File: config.mk
export PLATFORM = asap7
export DESIGN_NAME = axi_out_result_reader
export DESIGN_NICKNAME = d
export VERILOG_FILES = /design/src/rtl/snn_axi_pkg.sv /design/src/rtl/axil_rd_channel.sv /design/src/rtl/axi_out_result_reader.sv
export SDC_FILE = /design/constraint.sdc
export NUM_CORES = 1
export LEC_CHECK = 0
export BUFFER_PORTS_ARGS = -buffer_cell BUFx2_ASAP7_75t_R
export CAP_MARGIN = 20
export CORE_MARGIN = 3
export CORE_UTILIZATION = 45
export CORNER = WC
export DETAILED_ROUTE_END_ITERATION = 7
export PLACE_DENSITY = 0.69
export SKIP_LAST_GASP = 1
export SLEW_MARGIN = 25
export SYNTH_ARGS = -nofsm -noshare
export SYNTH_HDL_FRONTEND = slang
export SYNTH_SLANG_ARGS = --single-unit
File: constraint.sdc
# times in ps, capacitances in fF
create_clock -name ACLK -period 830 [get_ports ACLK]
set_clock_uncertainty 20 [all_clocks]
set_input_delay 41.5 -clock ACLK [delete_from_list [all_inputs] [get_ports ACLK]]
set_output_delay 41.5 -clock ACLK [all_outputs]
set_load 1 [all_outputs]
File: src/rtl/snn_axi_pkg.sv
`default_nettype none
// ============================================================================
// Module   : snn_axi_pkg
// Brief    : Shared AXI4-Lite read-side constants and FSM state type.
// Revision : 1.0 - initial release
// ============================================================================
package snn_axi_pkg;

  localparam logic [1:0]  RESP_OKAY    = 2'b00;
  localparam logic [1:0]  RESP_SLVERR  = 2'b10;

  localparam logic [31:0] OFF_STATUS   = 32'h0000_0000;
  localparam logic [31:0] OFF_RESULT   = 32'h0000_0004;
  localparam logic [31:0] OFF_CNT_BASE = 32'h0000_0100;

  typedef enum logic [0:0] {
    RD_IDLE = 1'b0,
    RD_RESP = 1'b1
  } rd_state_t;

endpackage
`default_nettype wire

File: src/rtl/axil_rd_channel.sv
`default_nettype none
// ============================================================================
// Module   : axil_rd_channel
// Brief    : AR/R handshake FSM holding one response until the host takes it.
// Revision : 1.0 - initial release
// ============================================================================
module axil_rd_channel
  import snn_axi_pkg::*;
(
  input  logic        clk,
  input  logic        rst,
  input  logic        ar_valid_i,
  output logic        ar_ready_o,
  input  logic [31:0] rd_data_i,
  input  logic [1:0]  rd_resp_i,
  output logic        r_valid_o,
  output logic [31:0] r_data_o,
  output logic [1:0]  r_resp_o,
  input  logic        r_ready_i,
  output logic        ar_fire_o,
  output logic        r_fire_o
);

  rd_state_t   state_q, state_d;
  logic [31:0] data_q, data_d;
  logic [1:0]  resp_q, resp_d;

  always_comb begin
    state_d    = state_q;
    data_d     = data_q;
    resp_d     = resp_q;
    ar_fire_o  = 1'b0;
    r_fire_o   = 1'b0;
    ar_ready_o = (state_q == RD_IDLE);
    r_valid_o  = (state_q == RD_RESP);
    case (state_q)
      RD_IDLE: begin
        if (ar_valid_i) begin
          ar_fire_o = 1'b1;
          data_d    = rd_data_i;
          resp_d    = rd_resp_i;
          state_d   = RD_RESP;
        end
      end
      RD_RESP: begin
        if (r_ready_i) begin
          r_fire_o = 1'b1;
          state_d  = RD_IDLE;
        end
      end
      default: state_d = RD_IDLE;
    endcase
  end

  always_ff @(posedge clk) begin
    if (rst) begin
      state_q <= RD_IDLE;
      data_q  <= '0;
      resp_q  <= RESP_OKAY;
    end else begin
      state_q <= state_d;
      data_q  <= data_d;
      resp_q  <= resp_d;
    end
  end

  assign r_data_o = data_q;
  assign r_resp_o = resp_q;

endmodule
`default_nettype wire

File: src/rtl/axi_out_result_reader.sv
`default_nettype none
// ============================================================================
// Module   : axi_out_result_reader
// Brief    : AXI4-Lite read responder returning the snapshotted SNN result.
// Revision : 1.0 - initial release
// ============================================================================
module axi_out_result_reader
  import snn_axi_pkg::*;
#(
  parameter int          N_OUT     = 10,
  parameter int          CLASS_W   = 4,
  parameter int          CNT_W     = 16,
  parameter logic [31:0] BASE_ADDR = 32'h0000_2000
)(
  input  logic                   ACLK,
  input  logic                   ARESET,
  input  logic [31:0]            ARADDR,
  input  logic [2:0]             ARPROT,
  input  logic                   ARVALID,
  output logic                   ARREADY,
  output logic [31:0]            RDATA,
  output logic [1:0]             RRESP,
  output logic                   RVALID,
  input  logic                   RREADY,
  input  logic                   infer_busy_i,
  input  logic                   infer_done_i,
  input  logic [CLASS_W-1:0]     infer_class_i,
  input  logic [N_OUT*CNT_W-1:0] spike_cnt_i,
  output logic                   result_irq_o
);

  logic                done_q, done_d;
  logic                overrun_q, overrun_d;
  logic                rd_is_result_q, rd_is_result_d;
  logic [CLASS_W-1:0]  class_q, class_d;
  logic [CNT_W-1:0]    cnt_q [N_OUT];
  logic [CNT_W-1:0]    cnt_d [N_OUT];

  logic [31:0] offset;
  logic [31:0] word_idx;
  logic [31:0] rd_data;
  logic [1:0]  rd_resp;
  logic        hit_result;
  logic        ar_fire;
  logic        r_fire;
  logic        clear_now;
  logic        unused_ok;

  assign unused_ok = ^ARPROT;

  // Address decode against the live snapshot; the channel latches it on acceptance.
  always_comb begin
    offset     = ARADDR - BASE_ADDR;
    word_idx   = (offset - OFF_CNT_BASE) >> 2;
    rd_data    = '0;
    rd_resp    = RESP_SLVERR;
    hit_result = 1'b0;
    if ((ARADDR >= BASE_ADDR) && (ARADDR[1:0] == 2'b00)) begin
      if (offset == OFF_STATUS) begin
        rd_data = {29'b0, overrun_q, done_q, infer_busy_i};
        rd_resp = RESP_OKAY;
      end else if (offset == OFF_RESULT) begin
        rd_data    = 32'(class_q);
        rd_resp    = RESP_OKAY;
        hit_result = 1'b1;
      end else if ((offset >= OFF_CNT_BASE) &&
                   (offset < OFF_CNT_BASE + 32'(4 * N_OUT))) begin
        for (int i = 0; i < N_OUT; i++) begin
          if (word_idx == 32'(i)) rd_data = 32'(cnt_q[i]);
        end
        rd_resp = RESP_OKAY;
      end
    end
  end

  axil_rd_channel u_rd_channel (
    .clk        (ACLK),
    .rst        (ARESET),
    .ar_valid_i (ARVALID),
    .ar_ready_o (ARREADY),
    .rd_data_i  (rd_data),
    .rd_resp_i  (rd_resp),
    .r_valid_o  (RVALID),
    .r_data_o   (RDATA),
    .r_resp_o   (RRESP),
    .r_ready_i  (RREADY),
    .ar_fire_o  (ar_fire),
    .r_fire_o   (r_fire)
  );

  assign clear_now = r_fire && rd_is_result_q;

  // A new result in the same cycle as a read-clear wins: done stays set, overrun drops.
  always_comb begin
    done_d         = done_q;
    overrun_d      = overrun_q;
    class_d        = class_q;
    cnt_d          = cnt_q;
    rd_is_result_d = rd_is_result_q;
    if (ar_fire) rd_is_result_d = hit_result;
    if (clear_now) begin
      done_d    = 1'b0;
      overrun_d = 1'b0;
    end
    if (infer_done_i) begin
      class_d = infer_class_i;
      for (int i = 0; i < N_OUT; i++) cnt_d[i] = spike_cnt_i[i*CNT_W +: CNT_W];
      if (done_q && !clear_now) overrun_d = 1'b1;
      done_d = 1'b1;
    end
  end

  always_ff @(posedge ACLK) begin
    if (ARESET) begin
      done_q         <= 1'b0;
      overrun_q      <= 1'b0;
      rd_is_result_q <= 1'b0;
      class_q        <= '0;
      cnt_q          <= '{default: '0};
    end else begin
      done_q         <= done_d;
      overrun_q      <= overrun_d;
      rd_is_result_q <= rd_is_result_d;
      class_q        <= class_d;
      cnt_q          <= cnt_d;
    end
  end

  assign result_irq_o = done_q;

endmodule
`default_nettype wire

==> results of run 1 <==
==> stage by stage <==
step	cells	setup WS (ps)	util	area [um^2]	hold WS, ps
final	1871	160	0.598	200	7.59
after global routing	1871	155	0.598	200	1.46
after CTS	1630	184	0.544	182	-63.9
after detailed placement	1325	55.8	0.465	155	55.6
after global placement	1325	59.5	0.465	155	53.6
after floorplan	1236	122	-	155	24.2
==> worst max-delay path by stage <==
stage	slack [ps]	endpoint	depth (start not counted)
2_1_floorplan	122	u_rd_channel.r_data_o[10]	13
3_3_place_gp	60	u_rd_channel.r_data_o[8]	11
3_5_place_dp	56	u_rd_channel.r_data_o[12]	11
4_1_cts	184	u_rd_channel.r_data_o[12]	11
5_1_grt	155	u_rd_channel.r_data_o[12]	12
6_report	160	u_rd_channel.r_data_o[14]	12
==> cell usage in the layout (no fill, tap or decap), drive strengths merged, types with 4 or more instances in the layout <==
cell type / synthesis / routed
AND2: 4 / 4
AND3: 4 / 4
AND5: 5 / 5
AO21: 44 / 44
AO31: 15 / 15
AOI21: 6 / 6
AOI211: 11 / 11
BUF: 281 / 769
CKINVDC: 0 / 5
DFFHQN: 185 / 185
INV: 34 / 42
NAND2: 175 / 175
NOR2: 11 / 11
OA21: 40 / 40
OA211: 209 / 209
OA22: 26 / 26
OR2: 22 / 22
OR3: 54 / 54
OR4: 48 / 48
OR5: 13 / 13
TIELO: 1 / 17
XNOR2: 10 / 10
XOR2: 5 / 5
==> registers in the layout, indices dropped and copies added, names as in the netlist <==
register	cells
class_q	4
cnt_q	160
overrun_q	1
rd_is_result_q	1
result_irq_o	1
u_rd_channel.r_data_o	16
u_rd_channel.r_resp_o	1
u_rd_channel.r_valid_o	1
==> what timing repair did <==
action                                 CTS  global route
endpoints found under the hold margin  183            88
resized for setup                        0             0
hold buffers                           273           237
==> per-layer routing <==
layer  share of wire  global-route usage
M5             0.083              0.0479
M2              0.35               0.181
M3              0.46               0.157
M4              0.11              0.0384
M7                 0                   0
M6                 0                   0
==> cell type report <==
| cell class | instances | area [um^2] |
|---|---|---|
| tie | 17 | 0.744 |
| multi-input combinational | 719 | 77.6 |
| fill | 1721 | 134 |
| inverter | 34 | 1.60 |
| tap | 134 | 3.91 |
| sequential | 185 | 53.9 |
| clock inverter | 13 | 2.39 |
| timing repair buffer | 750 | 55.4 |
| clock buffer | 19 | 4.24 |
==> power by group <==
part	internal [W]	total [W]	switching, W
clock	0.0000943	0.000184	0.0000894
sequential	0.000221	0.000231	0.00000994
combinational	0.0000616	0.000104	0.0000402
total	0.000377	0.000519	0.000140
==> logic make-up (layout without fill, tap and decap cells) <==
| group | after synthesis | after routing | synth area share |
|---|---|---|---|
| and+or+nand+nor | 343 | 343 | 0.205 |
| buffers and inverters | 315 | 816 | 0.145 |
| xor gates and xnor gates | 15 | 15 | 0.0159 |
| AOI/OAI and AO/OA | 361 | 361 | 0.283 |
| other | 1 | 17 | 0.000284 |
| DFF | 185 | 185 | 0.350 |
==> worst min-delay path, cell delays in order <==
cell     delay [ps]
BUFx2            31
OA33x2           34
AO21x1           28
AO31x2           32
NAND2x1          11
==> flow_metrics.tcl, run 1 <==
set metrics [dict create \
    die_h_um 24.5 \
    syn_area_um2 154 \
    io_pins 242 \
    worstMarginPinSlew_ps 231 \
    wl_m2_um 1640 \
    gp_congestion 0.566 \
    core_region_area_um2 334 \
    dp_hpwl_um 3290 \
    wl_per_cell_um 2.48 \
    portBuffers 221 \
    cts_tree "built" \
    grt_max_degree 101 \
    synth-warning-count 1 \
    crit_top_cell "OR3x1" \
    worstHoldStart "ARADDR[4]" \
    antenna_cells 0 \
    min_path_cells 5 \
    synth_top_flop_cell "DFFHQNx1" \
    synth_common_cells "BUFx2 (268), OA211x2 (209), DFFHQNx1 (185)" \
    nNetsFinal 1929 \
    root_buffer "BUFx4" \
    ff2ff_path_depth 8 \
    power_w 0.000519 \
    gr-total-overflow 0 \
    critPathRequiredTime_ps 907 \
    leakage_nw 2410 \
    yosysTopAreaCellShare 0.350 \
    fin_crit_sh 0.807 \
    rsz0062_at_grt "no" \
    cp-start-kind "input pin" \
    p_per_area_nw_per_um2 2590 \
    route.m3.wl_um 2110 \
    drtPass1Iterations 4 \
    min_path_type "input pin to flip-flop" \
    end_kind "flip-flop" \
    dieArea_um2 600 \
    status "completed" \
    peakVddDrop_v 0.00129 \
    numClockSinks 185 \
    drc 0 \
    crit_fanout 9 \
    cts.path.max_buffers 2 \
    slew_violations 0 \
    drtIter0Drc 346 \
    grt_usage 0.0863 \
    clock.fmax_mhz 1490 \
    wl_um 4640 \
    cp.arrival_ps 747 \
    synth_area_per_cell_um2 0.126 \
    synth-async-reset-ratio 0 \
    yosysUniqueCellTypes 34 \
    grt_first_pass_wirelength_um 6360 \
    grt_pass1_vias 11200 \
    postSynthCellCount 1220 \
    startpoint "ARADDR[14]" \
    antenna_left 0 \
    yosysTopAreaCell "DFFHQNx1" \
    crit_family "simple AND/OR/NAND/NOR gates" \
    cts_htree_levels 4 \
    vias 13200 \
    die_w_um 24.5 \
    path_clk_slew_ps 28 \
    worstPathCellList "BUFx2 -> OR4x1 -> OR3x1 -> XNOR2x1 -> OR5x1 -> OA21x2 -> OR3x1 -> OR3x1 -> BUFx3 -> BUFx4f -> AO31x2 -> AOI211x1" \
    setup_violations 0 \
    synth_area_leaders "DFFHQNx1 (35%), OA211x2 (16%), BUFx2 (13%)" \
    cts_setup_buffers 0 \
    maxCapViolations 0 \
    synth_seq_cells 185 \
    initial_core_util 0.461 \
    synth.most_common_cell "BUFx2" \
    cp_slowest_cell "OR5x1" \
    r2r_slack_ps 258 \
    vias_per_cell 7.07 \
    fin_crit_ps 670 \
    cp_slowest_stage_delay_ps 99 \
    drive_above_1_share 0.642 \
    slew_headroom 0.277 \
    synthToLayoutAreaGrowth_pct 29.8 \
    std_cell_rows 67 \
    ys_seq_area_frac 0.350 \
    r2r_end "u_rd_channel.r_data_o[13]" \
    criticalPathCategory "input pin to flip-flop" \
    hold_violations 0 \
    m4_length_um 507 \
    setup_tns_ps 0 \
    clk-insertion-delay-late_ps 133 \
    numCtsBuffers 17 \
    crit_buf_inv 3 \
    worstHoldEndpoint "u_rd_channel.r_data_o[0]" \
    r2r-start "u_rd_channel.r_valid_o" \
]
(Power assumes the default switching activity.)
==> inputs of run 2 (changes only) <==
--- a/config.mk
+++ b/config.mk
@@ -5,6 +5,7 @@
 export SDC_FILE = /design/constraint.sdc
 export NUM_CORES = 1
 export LEC_CHECK = 0
+export ABC_AREA = 1
 export BUFFER_PORTS_ARGS = -buffer_cell BUFx2_ASAP7_75t_R
 export CAP_MARGIN = 20
 export CORE_MARGIN = 3
==> constraint.sdc (replaced) <==
# times in ps, capacitances in fF
create_clock -name ACLK -period 680 [get_ports ACLK]
set_clock_uncertainty 20 [all_clocks]
set_input_delay 34 -clock ACLK [delete_from_list [all_inputs] [get_ports ACLK]]
set_output_delay 34 -clock ACLK [all_outputs]
set_load 1 [all_outputs]
==> run 2 against run 1 <==
Largest power group unchanged. Critical path depth rose by 8. Power rose by 23%. Final area rose by 12%. Critical endpoint is now u_rd_channel.r_data_o[4].
==> flow_metrics.tcl, run 2 <==
set metrics [dict create \
    numCtsBuffers 17 \
    vias 14300 \
    power_w 0.000638 \
    synth_area_per_cell_um2 0.121 \
    portBuffers 221 \
    syn_area_um2 156 \
    synth_common_cells "OA21x2 (204), DFFHQNx1 (185), INVx1 (171)" \
    route.m3.wl_um 2290 \
    initial_core_util 0.457 \
    fin_crit_ps 594 \
    ys_seq_area_frac 0.346 \
    hold_violations 0 \
    cts_htree_levels 4 \
    numClockSinks 185 \
    grt_max_degree 100 \
    end_kind "flip-flop" \
    antenna_left 0 \
    fillers 1664 \
    core_region_area_um2 341 \
    hold_buffers 321 \
    gp_congestion 0.563 \
    largest_register "cnt_q" \
    synthToLayoutAreaGrowth_pct 43.6 \
    maxCapViolations 0 \
    drc 0 \
    critPathRequiredTime_ps 753 \
    cts.path.max_buffers 2 \
    mostFrequentLayoutCells "BUFx2 (856), OA21x2 (204), DFFHQNx1 (185), INVx1 (169), NAND2x1 (129)" \
    cts_setup_buffers 0 \
    setup_violations 0 \
    p_per_area_nw_per_um2 2850 \
    dp.cells 1565 \
    synth_area_leaders "DFFHQNx1 (35%), OA21x2 (13%), BUFx2 (7.7%)" \
    wl_per_cell_um 2.26 \
    ff2ff_path_depth 6 \
    crit_fanout 10 \
    dp_hpwl_um 3360 \
    die_w_um 24.6 \
    min_path_type "input pin to flip-flop" \
    yosysUniqueCellTypes 34 \
    synth-async-reset-ratio 0 \
    setup_tns_ps 0 \
    synth_top_flop_cell "DFFHQNx1" \
    root_buffer "BUFx4" \
    leakage_nw 2900 \
    layoutNonFillerInstCount 2198 \
    std_cell_rows 68 \
    wl_m2_um 1660 \
    io_pins 242 \
    synth-warning-count 1 \
    clk-insertion-delay-late_ps 132 \
    drive_above_1_share 0.629 \
    slew_headroom 0.258 \
    m4_length_um 616 \
    post_cts_resize_count 0 \
    gr-total-overflow 0 \
    cp-start-kind "input pin" \
    yosysTopAreaCell "DFFHQNx1" \
    worstMarginPinSlew_ps 237 \
    multi_input_area_um2 81.2 \
    drtIter0Drc 208 \
    clock.fmax_mhz 1680 \
    nNetsFinal 2254 \
    final_common_cell "BUFx2" \
    dieArea_um2 605 \
    synth_seq_cells 185 \
    cts_tree "built" \
    min_path_cells 5 \
    synth.most_common_cell "OA21x2" \
    die_h_um 24.6 \
    drtPass1Iterations 4 \
    antenna_cells 0 \
    peakVddDrop_v 0.00157 \
    wl_um 4970 \
    slew_violations 0 \
    rsz0062_at_grt "no" \
    yosysTopAreaCellShare 0.346 \
    path_clk_slew_ps 30 \
    postSynthCellCount 1284 \
    fin_crit_sh 0.873 \
    grt_pass1_vias 12100 \
    largest_reg_flops 160 \
    grt_usage 0.0875 \
    status "completed" \
    criticalPathCategory "input pin to flip-flop" \
    cp.arrival_ps 667 \
    vias_per_cell 6.50 \
    grt_first_pass_wirelength_um 6650 \
    seq_area_um2 53.9 \
]
==> run 2: where the power goes <==
part / internal, W / total (W) / switching [W]
Sequential: 0.000269 / 0.000278 / 0.00000870
Clock: 0.0000971 / 0.000215 / 0.000118
Combinational: 0.0000848 / 0.000145 / 0.0000577
Total: 0.000451 / 0.000638 / 0.000185
==> run 2: layer usage <==
metal  share of wire  vias to the layer above  global-route usage
M7                 0                        -                   0
M6                 0                        0                   0
M5             0.081                        0              0.0521
M4              0.12                      201              0.0451
M3              0.46                      903               0.157
M2              0.33                     7537               0.177
M1                 -                     5655                   -
==> run 2: cell type report <==
cell class / count / area share
Inverter: 178 / 0.0357
Tie cell: 17 / 0.00332
Sequential cell: 185 / 0.241
Tap cell: 136 / 0.0177
Clock inverter: 15 / 0.0188
Clock buffer: 17 / 0.0151
Timing Repair Buffer: 901 / 0.305
Multi-Input combinational cell: 749 / 0.363
==> run 2: path summary, 6_finish.rpt <==
kind / from / end / slack [ps]
min: spike_cnt_i[36] / cnt_q[116] / 8
min reg2reg: cnt_q[13] / u_rd_channel.r_data_o[13] / 79
max: ARADDR[18] / u_rd_channel.r_data_o[4] / 86
max reg2reg: u_rd_channel.r_valid_o / u_rd_channel.r_data_o[7] / 298
==> run 2: kinds of logic (layout without fill, tap and decap cells) <==
| group | count (synthesis) | count (layout) | synth area share |
|---|---|---|---|
| flops | 185 | 185 | 0.346 |
| xor+xnor | 10 | 10 | 0.0103 |
| compound gates | 455 | 455 | 0.315 |
| buf+inv | 349 | 1111 | 0.132 |
| other cells | 1 | 17 | 0.000281 |
| simple gates | 284 | 284 | 0.195 |
==> run 2: critical path: stages <==
cell and delay (ps):
BUFx2 26, NOR2x2 21, BUFx2 38, NAND2x1 27, OAI21x1 24, NAND3x1 30, NOR2x1 30, NAND2x1 41
OA21x2 50, NAND2x2 17, NOR3x2 32, NAND3x2 29, NOR2x2 30, BUFx6f 35, NAND2x2 19, INVx2 48
AOI22x1 40, NAND3x1 47, OAI21x1 21, AOI21x1 19
==> run 2: metrics by stage <==
stage          instance area [um^2]  hold slack, ps  setup slack [ps]  utilization
2_1_floorplan                   157            31.1             -17.0            -
3_3_place_gp                    171            56.3             -22.5        0.502
3_5_place_dp                    172            56.6             -24.6        0.504
4_1_cts                         203           -73.1               102        0.594
5_1_grt                         224            1.59              72.5        0.656
6_report                        224            7.86              86.1        0.656
==> inputs of run 3 (changes only) <==
--- a/config.mk
+++ b/config.mk
@@ -6,12 +6,13 @@
 export NUM_CORES = 1
 export LEC_CHECK = 0
 export ABC_AREA = 1
-export BUFFER_PORTS_ARGS = -buffer_cell BUFx2_ASAP7_75t_R
+export BUFFER_PORTS_ARGS = -buffer_cell BUFx4_ASAP7_75t_R
 export CAP_MARGIN = 20
 export CORE_MARGIN = 3
 export CORE_UTILIZATION = 45
 export CORNER = WC
 export DETAILED_ROUTE_END_ITERATION = 7
+export GPL_ROUTABILITY_DRIVEN = 0
 export PLACE_DENSITY = 0.69
 export SKIP_LAST_GASP = 1
 export SLEW_MARGIN = 25
==> run 3 against run 2 <==
Non-clock buffer count is 99 lower. Sequential share of layout area is 0.30 points higher. Combinational power hardly changed. First-iteration DRC count is 7.7% higher. Hold slack worse by 0.89 ps. Final cell count is 4.6% lower. Register-to-register slack better by 6 ps.
==> flow_metrics.tcl, run 3 (synthesized netlist as in run 2, its figures left out) <==
set metrics [dict create \
    io_pins 242 \
    hold_violations 0 \
    drtPass1Iterations 4 \
    cts_htree_levels 4 \
    wl_per_cell_um 2.28 \
    synthToLayoutAreaGrowth_pct 41.9 \
    internal_power_w 0.000472 \
    min_path_type "input pin to flip-flop" \
    setup_violations 0 \
    dieArea_um2 605 \
    clock.fmax_mhz 1600 \
    numClockSinks 185 \
    status "completed" \
    final_core_util 0.648 \
    end_kind "flip-flop" \
    placed_area_um2 177 \
    m4_length_um 596 \
    clkPwrFrac 0.337 \
    nNetsFinal 2155 \
    leakage_nw 2960 \
    vias_per_cell 6.55 \
    grt_max_degree 77 \
    power_switching_w 0.000165 \
    wl_m2_um 1660 \
    portBuffers 221 \
    seq_power_share 0.435 \
    antenna_cells 0 \
    cts_tree "built" \
    die_h_um 24.6 \
    die_w_um 24.6 \
    initial_core_util 0.457 \
    drive_above_1_share 0.610 \
    criticalPathCategory "input pin to flip-flop" \
    cts.path.max_buffers 2 \
    wl_um 4790 \
    fin_crit_ps 626 \
    gr-total-overflow 0 \
    slew_violations 0 \
    comb_power_share 0.228 \
    peakVddDrop_v 0.00176 \
    final_common_cell "BUFx2" \
    numCtsBuffers 17 \
    layout_setup_ws_ps 53.9 \
    std_cell_rows 68 \
    vias 13700 \
    critPathRequiredTime_ps 760 \
    grt_pass1_vias 12300 \
    cp.arrival_ps 706 \
    drc 0 \
    post_cts_resize_count 0 \
    final_area_um2 221 \
    maxCapViolations 0 \
    pre_cts_slack_ps -43.5 \
    worstMarginPinSlew_ps 233 \
    largest_reg_flops 160 \
    mostFrequentLayoutCells "BUFx2 (540), BUFx4 (222), OA21x2 (204), DFFHQNx1 (185), INVx1 (169)" \
    route.m3.wl_um 2180 \
    dp.cells 1559 \
    cp-start-kind "input pin" \
    grt_usage 0.0893 \
    path_clk_slew_ps 28 \
    rsz0062_at_grt "no" \
    fillers 1629 \
    fin_crit_sh 0.921 \
    grt_first_pass_wirelength_um 6780 \
    sw_frac_of_total 0.258 \
    layoutNonFillerInstCount 2097 \
    p_per_area_nw_per_um2 2900 \
    antenna_left 0 \
    largest_register "cnt_q" \
    clk-insertion-delay-late_ps 129 \
    slew_headroom 0.272 \
    crit_fanout 5 \
    core_region_area_um2 341 \
    setup_tns_ps 0 \
    root_buffer "BUFx4" \
    drtIter0Drc 224 \
    dp_hpwl_um 3430 \
]
## run 3: what timing repair did
action,in CTS,in global routing
hold buffers,321,183
setup buffers,0,0
hold endpoints to repair,184,79
## run 3: layout make-up
type / count / area [um^2] / share of cell area
multi-input combinational: 749 / 81.2 / 0.367
tie: 17 / 0.744 / 0.00337
sequential: 185 / 53.9 / 0.244
clock buffer: 21 / 4.43 / 0.0201
clock inverter: 9 / 1.53 / 0.00693
tap: 136 / 3.97 / 0.0179
inverter: 178 / 7.99 / 0.0362
timing repair buffer: 802 / 67.2 / 0.304
## run 3: metrics by stage
stage / hold slack [ps] / total power, W
floorplan: 31.1 / 0.000359
global placement: 68.3 / 0.000386
detailed placement: 68.5 / 0.000386
CTS: -60.1 / 0.000622
global route: 1.56 / 0.000655
finish: 6.97 / 0.000640
## run 3: metal layers
layer,part of all wire,vias up,track usage
M1,-,5456,-
M2,0.35,7266,0.182
M3,0.45,822,0.160
M4,0.12,186,0.0463
M5,0.074,4,0.0522
M6,0,0,0
M7,0,-,0
## run 3: final timing paths
path / from / end / slack [ps] / depth (start not counted)
max: ARADDR[14] / u_rd_channel.r_data_o[1] / 54 / 20
min: RREADY / overrun_q / 7 / 6
max reg2reg: u_rd_channel.r_valid_o / u_rd_channel.r_data_o[10] / 304 / 6
min reg2reg: u_rd_channel.r_resp_o[1] / u_rd_channel.r_resp_o[1] / 78 / 1
## run 3: critical path, cell delays in order
cell and delay (ps):
BUFx4 37, NOR2x2 23, BUFx3 37, NAND2x1 20, OR2x2 39, AND2x2 35
INVx1 21, AND2x2 33, NOR2x1 18, NAND3x1 39, NOR3x2 37, NAND3x1 59
NOR2x2 49, BUFx3 46, AO21x1 36, AO21x1 44, AOI21x1 22, OAI21x1 18
AOI21x1 18, BUFx2 35
## run 3: power by group through the flow
stage                     sequential [W]  combinational, W  clock [W]
after floorplan                 0.000285         0.0000740          0
after global placement          0.000287         0.0000994          0
after detailed placement        0.000286         0.0000998          0
after CTS                       0.000279          0.000127   0.000217
after global routing            0.000279          0.000152   0.000224
final                           0.000279          0.000146   0.000216
